### src/rtl/md_unit.sv
// Iterative RV32M multiply/divide unit: one CALC iteration per cycle for 32 cycles,
// fixed 33-cycle latency for every op, result and destination index aimed at the register file.
module md_unit (
    input  logic        CLK,
    input  logic        RST_N,
    input  logic        START,
    input  logic [2:0]  FUNCT3,
    input  logic [31:0] SRC_A,
    input  logic [31:0] SRC_B,
    input  logic [4:0]  RD_IN,
    output logic        BUSY,
    output logic        DONE,
    output logic [31:0] RESULT,
    output logic [4:0]  RD_OUT,
    output logic        WE
);

    typedef enum logic [1:0] {
        IDLE = 2'd0,
        CALC = 2'd1,
        FIN  = 2'd2
    } state_t;

    localparam logic [2:0] OP_MUL    = 3'b000;
    localparam logic [2:0] OP_MULH   = 3'b001;
    localparam logic [2:0] OP_MULHSU = 3'b010;
    localparam logic [2:0] OP_MULHU  = 3'b011;
    localparam logic [2:0] OP_DIV    = 3'b100;
    localparam logic [2:0] OP_DIVU   = 3'b101;
    localparam logic [2:0] OP_REM    = 3'b110;
    localparam logic [2:0] OP_REMU   = 3'b111;

    state_t      state_q, state_d;
    logic [4:0]  cnt_q, cnt_d;
    logic [2:0]  op_q, op_d;
    logic [31:0] a_q, a_d;
    logic        b_zero_q, b_zero_d;
    logic        neg_q, neg_d;
    logic        rneg_q, rneg_d;
    logic [31:0] hi_q, hi_d;
    logic [31:0] lo_q, lo_d;
    logic [31:0] mag_b_q, mag_b_d;
    logic [4:0]  rd_q, rd_d;
    logic [31:0] result_q, result_d;
    logic [4:0]  rd_out_q, rd_out_d;

    // Operand decode at capture time: sign handling is done once on magnitudes.
    logic        in_a_signed, in_b_signed, in_a_neg, in_b_neg;
    logic [31:0] in_mag_a, in_mag_b;

    always_comb begin
        in_a_signed = (FUNCT3 == OP_MULH) || (FUNCT3 == OP_MULHSU) ||
                      (FUNCT3 == OP_DIV)  || (FUNCT3 == OP_REM);
        in_b_signed = (FUNCT3 == OP_MULH) || (FUNCT3 == OP_DIV) || (FUNCT3 == OP_REM);
        in_a_neg    = in_a_signed && SRC_A[31];
        in_b_neg    = in_b_signed && SRC_B[31];
        // 0x80000000 negates to itself, which read as unsigned is the correct 2^31 magnitude.
        in_mag_a    = in_a_neg ? (32'd0 - SRC_A) : SRC_A;
        in_mag_b    = in_b_neg ? (32'd0 - SRC_B) : SRC_B;
    end

    // One iteration: hi/lo hold the partial product or remainder/quotient pair.
    logic [32:0] mul_sum;
    logic [32:0] div_shift;
    logic        div_ok;
    logic [31:0] div_diff;
    logic [31:0] step_hi, step_lo;

    always_comb begin
        mul_sum   = {1'b0, hi_q} + (lo_q[0] ? {1'b0, mag_b_q} : 33'd0);
        div_shift = {hi_q, lo_q[31]};
        div_ok    = (div_shift >= {1'b0, mag_b_q});
        // The true difference is below the divisor, so 32 bits hold it exactly.
        div_diff  = div_shift[31:0] - mag_b_q;
        if (op_q[2]) begin
            step_hi = div_ok ? div_diff : div_shift[31:0];
            step_lo = {lo_q[30:0], div_ok};
        end else begin
            step_hi = mul_sum[32:1];
            step_lo = {mul_sum[0], lo_q[31:1]};
        end
    end

    // Final result formed from the last iteration's outputs.
    logic [63:0] prod_s;
    logic [31:0] quot_s, rem_s, final_res;

    always_comb begin
        prod_s    = neg_q  ? (64'd0 - {step_hi, step_lo}) : {step_hi, step_lo};
        quot_s    = neg_q  ? (32'd0 - step_lo) : step_lo;
        rem_s     = rneg_q ? (32'd0 - step_hi) : step_hi;
        final_res = 32'd0;
        case (op_q)
            OP_MUL:                      final_res = prod_s[31:0];
            OP_MULH, OP_MULHSU, OP_MULHU: final_res = prod_s[63:32];
            OP_DIV, OP_DIVU:             final_res = b_zero_q ? 32'hFFFF_FFFF : quot_s;
            OP_REM, OP_REMU:             final_res = b_zero_q ? a_q : rem_s;
            default:                     final_res = 32'd0;
        endcase
    end

    always_comb begin
        state_d  = state_q;
        cnt_d    = cnt_q;
        op_d     = op_q;
        a_d      = a_q;
        b_zero_d = b_zero_q;
        neg_d    = neg_q;
        rneg_d   = rneg_q;
        hi_d     = hi_q;
        lo_d     = lo_q;
        mag_b_d  = mag_b_q;
        rd_d     = rd_q;
        result_d = result_q;
        rd_out_d = rd_out_q;
        case (state_q)
            IDLE: begin
                if (START) begin
                    state_d  = CALC;
                    cnt_d    = 5'd0;
                    op_d     = FUNCT3;
                    a_d      = SRC_A;
                    b_zero_d = (SRC_B == 32'd0);
                    neg_d    = in_a_neg ^ in_b_neg;
                    rneg_d   = in_a_neg;
                    hi_d     = 32'd0;
                    lo_d     = in_mag_a;
                    mag_b_d  = in_mag_b;
                    rd_d     = RD_IN;
                end
            end
            CALC: begin
                hi_d  = step_hi;
                lo_d  = step_lo;
                cnt_d = cnt_q + 5'd1;
                if (cnt_q == 5'd31) begin
                    state_d  = FIN;
                    result_d = final_res;
                    rd_out_d = rd_q;
                end
            end
            FIN: begin
                state_d = IDLE;
            end
            default: begin
                state_d = IDLE;
            end
        endcase
    end

    always_ff @(posedge CLK) begin
        if (!RST_N) begin
            state_q  <= IDLE;
            cnt_q    <= 5'd0;
            op_q     <= 3'd0;
            a_q      <= 32'd0;
            b_zero_q <= 1'b0;
            neg_q    <= 1'b0;
            rneg_q   <= 1'b0;
            hi_q     <= 32'd0;
            lo_q     <= 32'd0;
            mag_b_q  <= 32'd0;
            rd_q     <= 5'd0;
            result_q <= 32'd0;
            rd_out_q <= 5'd0;
        end else begin
            state_q  <= state_d;
            cnt_q    <= cnt_d;
            op_q     <= op_d;
            a_q      <= a_d;
            b_zero_q <= b_zero_d;
            neg_q    <= neg_d;
            rneg_q   <= rneg_d;
            hi_q     <= hi_d;
            lo_q     <= lo_d;
            mag_b_q  <= mag_b_d;
            rd_q     <= rd_d;
            result_q <= result_d;
            rd_out_q <= rd_out_d;
        end
    end

    assign BUSY   = (state_q != IDLE);
    assign DONE   = (state_q == FIN);
    assign RESULT = result_q;
    assign RD_OUT = rd_out_q;
    assign WE     = DONE && (rd_out_q != 5'd0);

endmodule

### config.mk
export PLATFORM = ihp-sg13g2
export DESIGN_NAME = md_unit
export DESIGN_NICKNAME = d
export VERILOG_FILES = /design/src/rtl/md_unit.sv
export SDC_FILE = /design/constraint.sdc
export NUM_CORES = 1
export LEC_CHECK = 0
export BUFFER_PORTS_ARGS = -buffer_cell sg13g2_buf_2
export CORE_MARGIN = 20
export CORE_UTILIZATION = 40
export DETAILED_ROUTE_END_ITERATION = 12
export GPL_TIMING_DRIVEN = 0
export PLACE_DENSITY = 0.55
export SLEW_MARGIN = 5
export SYNTH_ARGS = -nofsm -noshare
export SYNTH_HDL_FRONTEND = slang
export SYNTH_SLANG_ARGS = --single-unit
### constraint.sdc
create_clock -name CLK -period 5.7 [get_ports CLK]
set_input_delay 0.855 -clock CLK [delete_from_list [all_inputs] [get_ports CLK]]
set_output_delay 0.855 -clock CLK [all_outputs]
set_load 0.02 [all_outputs]
==> impl_metrics.prom <==
# TYPE chip_impl_metric gauge
chip_impl_info{name="synthFlopType",value="dfrbpq_1"} 1
chip_impl_metric{name="gr-usage-all-layers",unit="%"} 14.3
chip_impl_info{name="worstSetupStartpoint",value="lo_q[0]"} 1
chip_impl_metric{name="drt_pre_antenna_iters",unit=""} 5
chip_impl_metric{name="stdcell_count",unit=""} 3443
chip_impl_metric{name="worst_ep_arrival_time",unit="ns"} 5.69
chip_impl_info{name="min-delay-path-class",value="reg2reg"} 1
chip_impl_metric{name="synth_area_per_cell",unit="um2"} 12.2
chip_impl_metric{name="place.detailed.hpwl",unit="um"} 105000
chip_impl_metric{name="post_cts.repair.setup_buffers",unit=""} 0
chip_impl_metric{name="floorplan.io_pins",unit=""} 115
chip_impl_info{name="reg2reg_to",value="RESULT[31]"} 1
chip_impl_metric{name="ant_nets",unit=""} 0
chip_impl_metric{name="final.fill_count",unit=""} 5498
chip_impl_metric{name="fin_util",unit="%"} 47.8
chip_impl_metric{name="ys_seq_elements",unit=""} 183
chip_impl_metric{name="clk_pin_slew_worst_paths",unit="ns"} 0.03
chip_impl_metric{name="syn_to_final_growth",unit="%"} 16.7
chip_impl_metric{name="floorplan.initialDensity",unit="%"} 40.9
chip_impl_metric{name="drive_gt1_share",unit="%"} 8.92
chip_impl_info{name="outcome",value="complete, but fails checks"} 1
chip_impl_metric{name="area_of_the_mapped_netlist",unit="mm2"} 0.0354
chip_impl_info{name="worstReg2RegStart",value="lo_q[0]"} 1
chip_impl_metric{name="place.detailed.instances",unit=""} 3385
chip_impl_info{name="main_combinational_cell_family_by_area_after_synthesis",value="simple AND/OR/NAND/NOR gates"} 1
chip_impl_metric{name="total_length_of_routed_metal3_wires",unit="um"} 55900
chip_impl_metric{name="wirelength_metal2",unit="um"} 56900
chip_impl_metric{name="synth_simple_gate_area_share",unit="%"} 29.5
chip_impl_metric{name="post_cts_resize_count",unit=""} 0
chip_impl_info{name="slowest_stage",value="buf_1"} 1
chip_impl_metric{name="clkLatencyLatePin",unit="ns"} 0.32
chip_impl_metric{name="grt_pass1_wl",unit="um"} 179000
chip_impl_metric{name="max-clock-path-buffers",unit=""} 3
chip_impl_info{name="yosysTopAreaCell",value="dfrbpq_1"} 1
chip_impl_info{name="clk_root_buffer_cell",value="buf_16"} 1
chip_impl_metric{name="drt-initial-drc-count",unit=""} 2205
chip_impl_metric{name="metal4_length",unit="um"} 12900
chip_impl_metric{name="cpPeakStageDelay",unit="ns"} 0.37
chip_impl_metric{name="netlist.area_leader.share",unit="%"} 25.3
chip_impl_info{name="timing.hold.worst_endpoint",value="RD_OUT[0]"} 1
chip_impl_metric{name="synth.yosys.seq_area_share",unit="%"} 25.3
chip_impl_metric{name="grt_remaining_overflow",unit=""} 0
chip_impl_metric{name="routed_wire_length_per_instance",unit="um"} 36.7
chip_impl_metric{name="layout_min_cycle_time",unit="ns"} 5.49
chip_impl_metric{name="grt_pass1_vias",unit=""} 22299
chip_impl_metric{name="synth-warning-count",unit=""} 1
chip_impl_metric{name="reg2reg_slack",unit="ns"} 0.21
chip_impl_metric{name="hold_depth",unit=""} 2
chip_impl_metric{name="final_max_slew_viol_count",unit=""} 0
chip_impl_metric{name="num_tap_cells",unit=""} 0
chip_impl_metric{name="muxShareOfSynthArea",unit="%"} 2.72
chip_impl_info{name="synthTopCellsByArea",value="dfrbpq_1 25%, xnor2_1 7.4%, nand2_1 6.9%, o21ai_1 6.5%, a21oi_1 6.4%"} 1
chip_impl_metric{name="via_per_inst",unit=""} 6.78
chip_impl_metric{name="layout.cell_area.non_filler",unit="mm2"} 0.0413
chip_impl_metric{name="max_fanout_violation_count",unit=""} 1
chip_impl_metric{name="design_power_total",unit="uW"} 4630
chip_impl_metric{name="period_utilisation_layout",unit="%"} 96.3
chip_impl_metric{name="die_height",unit="um"} 338
chip_impl_metric{name="synth_compound_gate_area_share",unit="%"} 21.4
chip_impl_metric{name="buffer_ports.inserted",unit=""} 96
chip_impl_info{name="cts_tree",value="done"} 1
chip_impl_metric{name="netlist_cell_types",unit=""} 38
chip_impl_info{name="critPathLaunchType",value="flop"} 1
chip_impl_metric{name="leakagePower",unit="uW"} 2.98
chip_impl_metric{name="power.density",unit="mW/mm2"} 112
chip_impl_metric{name="tritoncts_num_sinks",unit=""} 183
chip_impl_info{name="worst_hold_startpoint",value="rd_q[0]"} 1
chip_impl_info{name="cpMostUsedCell",value="buf_2"} 1
chip_impl_metric{name="drc",unit=""} 0
chip_impl_metric{name="largest_net_degree_at_the_start_of_global_routing",unit=""} 17
chip_impl_metric{name="vdd_ir_drop_max",unit="mV"} 2.60
chip_impl_metric{name="postPlaceCellArea",unit="mm2"} 0.0390
chip_impl_metric{name="design.final.nets",unit=""} 3511
chip_impl_metric{name="clock_skew",unit="ns"} 0.0182
chip_impl_metric{name="globalplace.congestion",unit=""} 0.550
chip_impl_metric{name="finalWirelength",unit="um"} 126000
chip_impl_metric{name="worstMarginPinSlew",unit="ns"} 0.608
chip_impl_info{name="failing_checks",value="fanout limit"} 1
chip_impl_metric{name="fp.dieArea",unit="mm2"} 0.114
chip_impl_metric{name="synthXorXnorAreaFrac",unit="%"} 9.84
chip_impl_metric{name="worst_slew_margin_rel",unit="%"} 75.7
chip_impl_info{name="synthTopCellsByCount",value="337 x nand2_1, 310 x nor2_1, 254 x buf_1"} 1
chip_impl_metric{name="cts_hold_repair.buffers",unit=""} 0
chip_impl_info{name="crit_path_end_kind",value="flop"} 1
chip_impl_metric{name="ff2ff_path_depth",unit=""} 28
chip_impl_metric{name="timing.final.hold_violations",unit=""} 0
chip_impl_info{name="grt_setup_unrepaired",value="false"} 1
chip_impl_info{name="yosys.cell_count.top_type",value="nand2_1"} 1
chip_impl_metric{name="die_x",unit="um"} 338
chip_impl_metric{name="grt_antenna_before_repair",unit=""} 1
chip_impl_metric{name="tritoncts.num_buffers",unit=""} 49
chip_impl_metric{name="detailroute.via_count",unit=""} 23356
chip_impl_metric{name="totalNegativeSetupSlack",unit="ns"} 0
chip_impl_metric{name="top_fanout_value_on_the_critical_path",unit=""} 8
chip_impl_metric{name="floorplan.core_area",unit="mm2"} 0.0865
chip_impl_metric{name="max_cap_viol_count",unit=""} 0
chip_impl_metric{name="diodes",unit=""} 0
chip_impl_metric{name="timing.critical_path.required",unit="ns"} 5.91
chip_impl_metric{name="syn_inst",unit=""} 2909
chip_impl_metric{name="rows",unit=""} 77
chip_impl_metric{name="cts-htree-levels",unit=""} 5
chip_impl_metric{name="report.final.setup_viol",unit=""} 0
chip_impl_metric{name="max_clock_freq",unit="GHz"} 0.182
chip_impl_info{name="critical_path_type",value="reg2reg"} 1
-- how the worst max path moves through the flow --
stage                        endpoint  slack (ns)  cells after the start
after CTS                  RESULT[11]        0.19                     25
after global placement    mag_b_q[30]        1.53                     19
after detailed placement   RESULT[11]        0.19                     25
after global routing       RESULT[31]        0.09                     28
final                      RESULT[31]        0.21                     28
after floorplan              lo_q[29]        2.33                     22
-- sequential cells by signal, indices dropped and copies added, names as in the netlist --
name,count
RD_OUT,5
RESULT,32
a_q,32
b_zero_q,1
cnt_q,5
hi_q,32
lo_q,32
mag_b_q,32
neg_q,1
op_q,3
rd_q,5
rneg_q,1
state_q,2
-- metrics by stage --
| step | setup slack [ns] | hold slack, ns |
|---|---|---|
| final | 0.213 | 0.290 |
| after global routing | 0.0870 | 0.310 |
| after floorplan | 2.33 | 0.270 |
| after detailed placement | 0.186 | 0.285 |
| after global placement | 1.53 | 0.281 |
| after CTS | 0.191 | 0.291 |
-- metal layers --
layer	up-vias	GRT usage, %	part of all wire (%)
Metal5	-	0	0.41
Metal2	11044	33.5	45
Metal1	10886	-	-
Metal3	1368	23.0	44
Metal4	58	2.06	10
-- logic make-up (layout without fill, tap and decap cells) --
family / count (synthesis) / count (layout)
DFF: 183 / 183
muxes: 53 / 53
other: 1 / 183
and+or+nand+nor: 1209 / 1209
buffers and inverters: 483 / 835
AOI/OAI and AO/OA: 740 / 740
xor gates and xnor gates: 240 / 240
-- area by class of cell --
cell class | count | area [um2] | area share (%)
clock buffer | 49 | 2220 | 5.38
timing repair buffer | 294 | 2310 | 5.60
tie | 183 | 1330 | 3.22
clock inverter | 9 | 49.0 | 0.119
multi-input combinational | 2242 | 22500 | 54.4
inverter | 96 | 526 | 1.27
sequential | 183 | 8960 | 21.7
buffer | 387 | 3440 | 8.33
-- cells in the final DEF, fill, tap and decap left out, drive strengths merged --
cell    Yosys  routed
nand3      56      56
and4       14      14
and3       20      20
nor2b      66      66
or3        21      21
nand2b     74      74
mux2       53      53
inv        96     105
o21ai     253     253
nor3      109     109
a22oi      98      98
nor2      310     310
a21oi     255     255
and2       57      57
nor4       44      44
nand3b     19      19
a21o       51      51
or2        29      29
xor2       60      60
or4        21      21
nand2     339     339
tiehi       1     183
dfrbpq    183     183
nand4      30      30
buf       387     730
a221oi     83      83
xnor2     180     180
-- report_power, final --
part,switching [uW],total (uW),internal (uW)
combinational,642,997,355
sequential,23.6,1840,1820
clock,544,1800,1250
total,1210,4630,3420
-- worst max-delay path, delay by kind of cell (launching register included) --
| family | cells | cell delay [ns] |
|---|---|---|
| compound gates | 5 | 0.47 |
| xor+xnor | 2 | 0.24 |
| flops | 1 | 0.17 |
| buf+inv | 16 | 3.44 |
| simple gates | 5 | 1.05 |
Power figures use the tool's default switching activity.
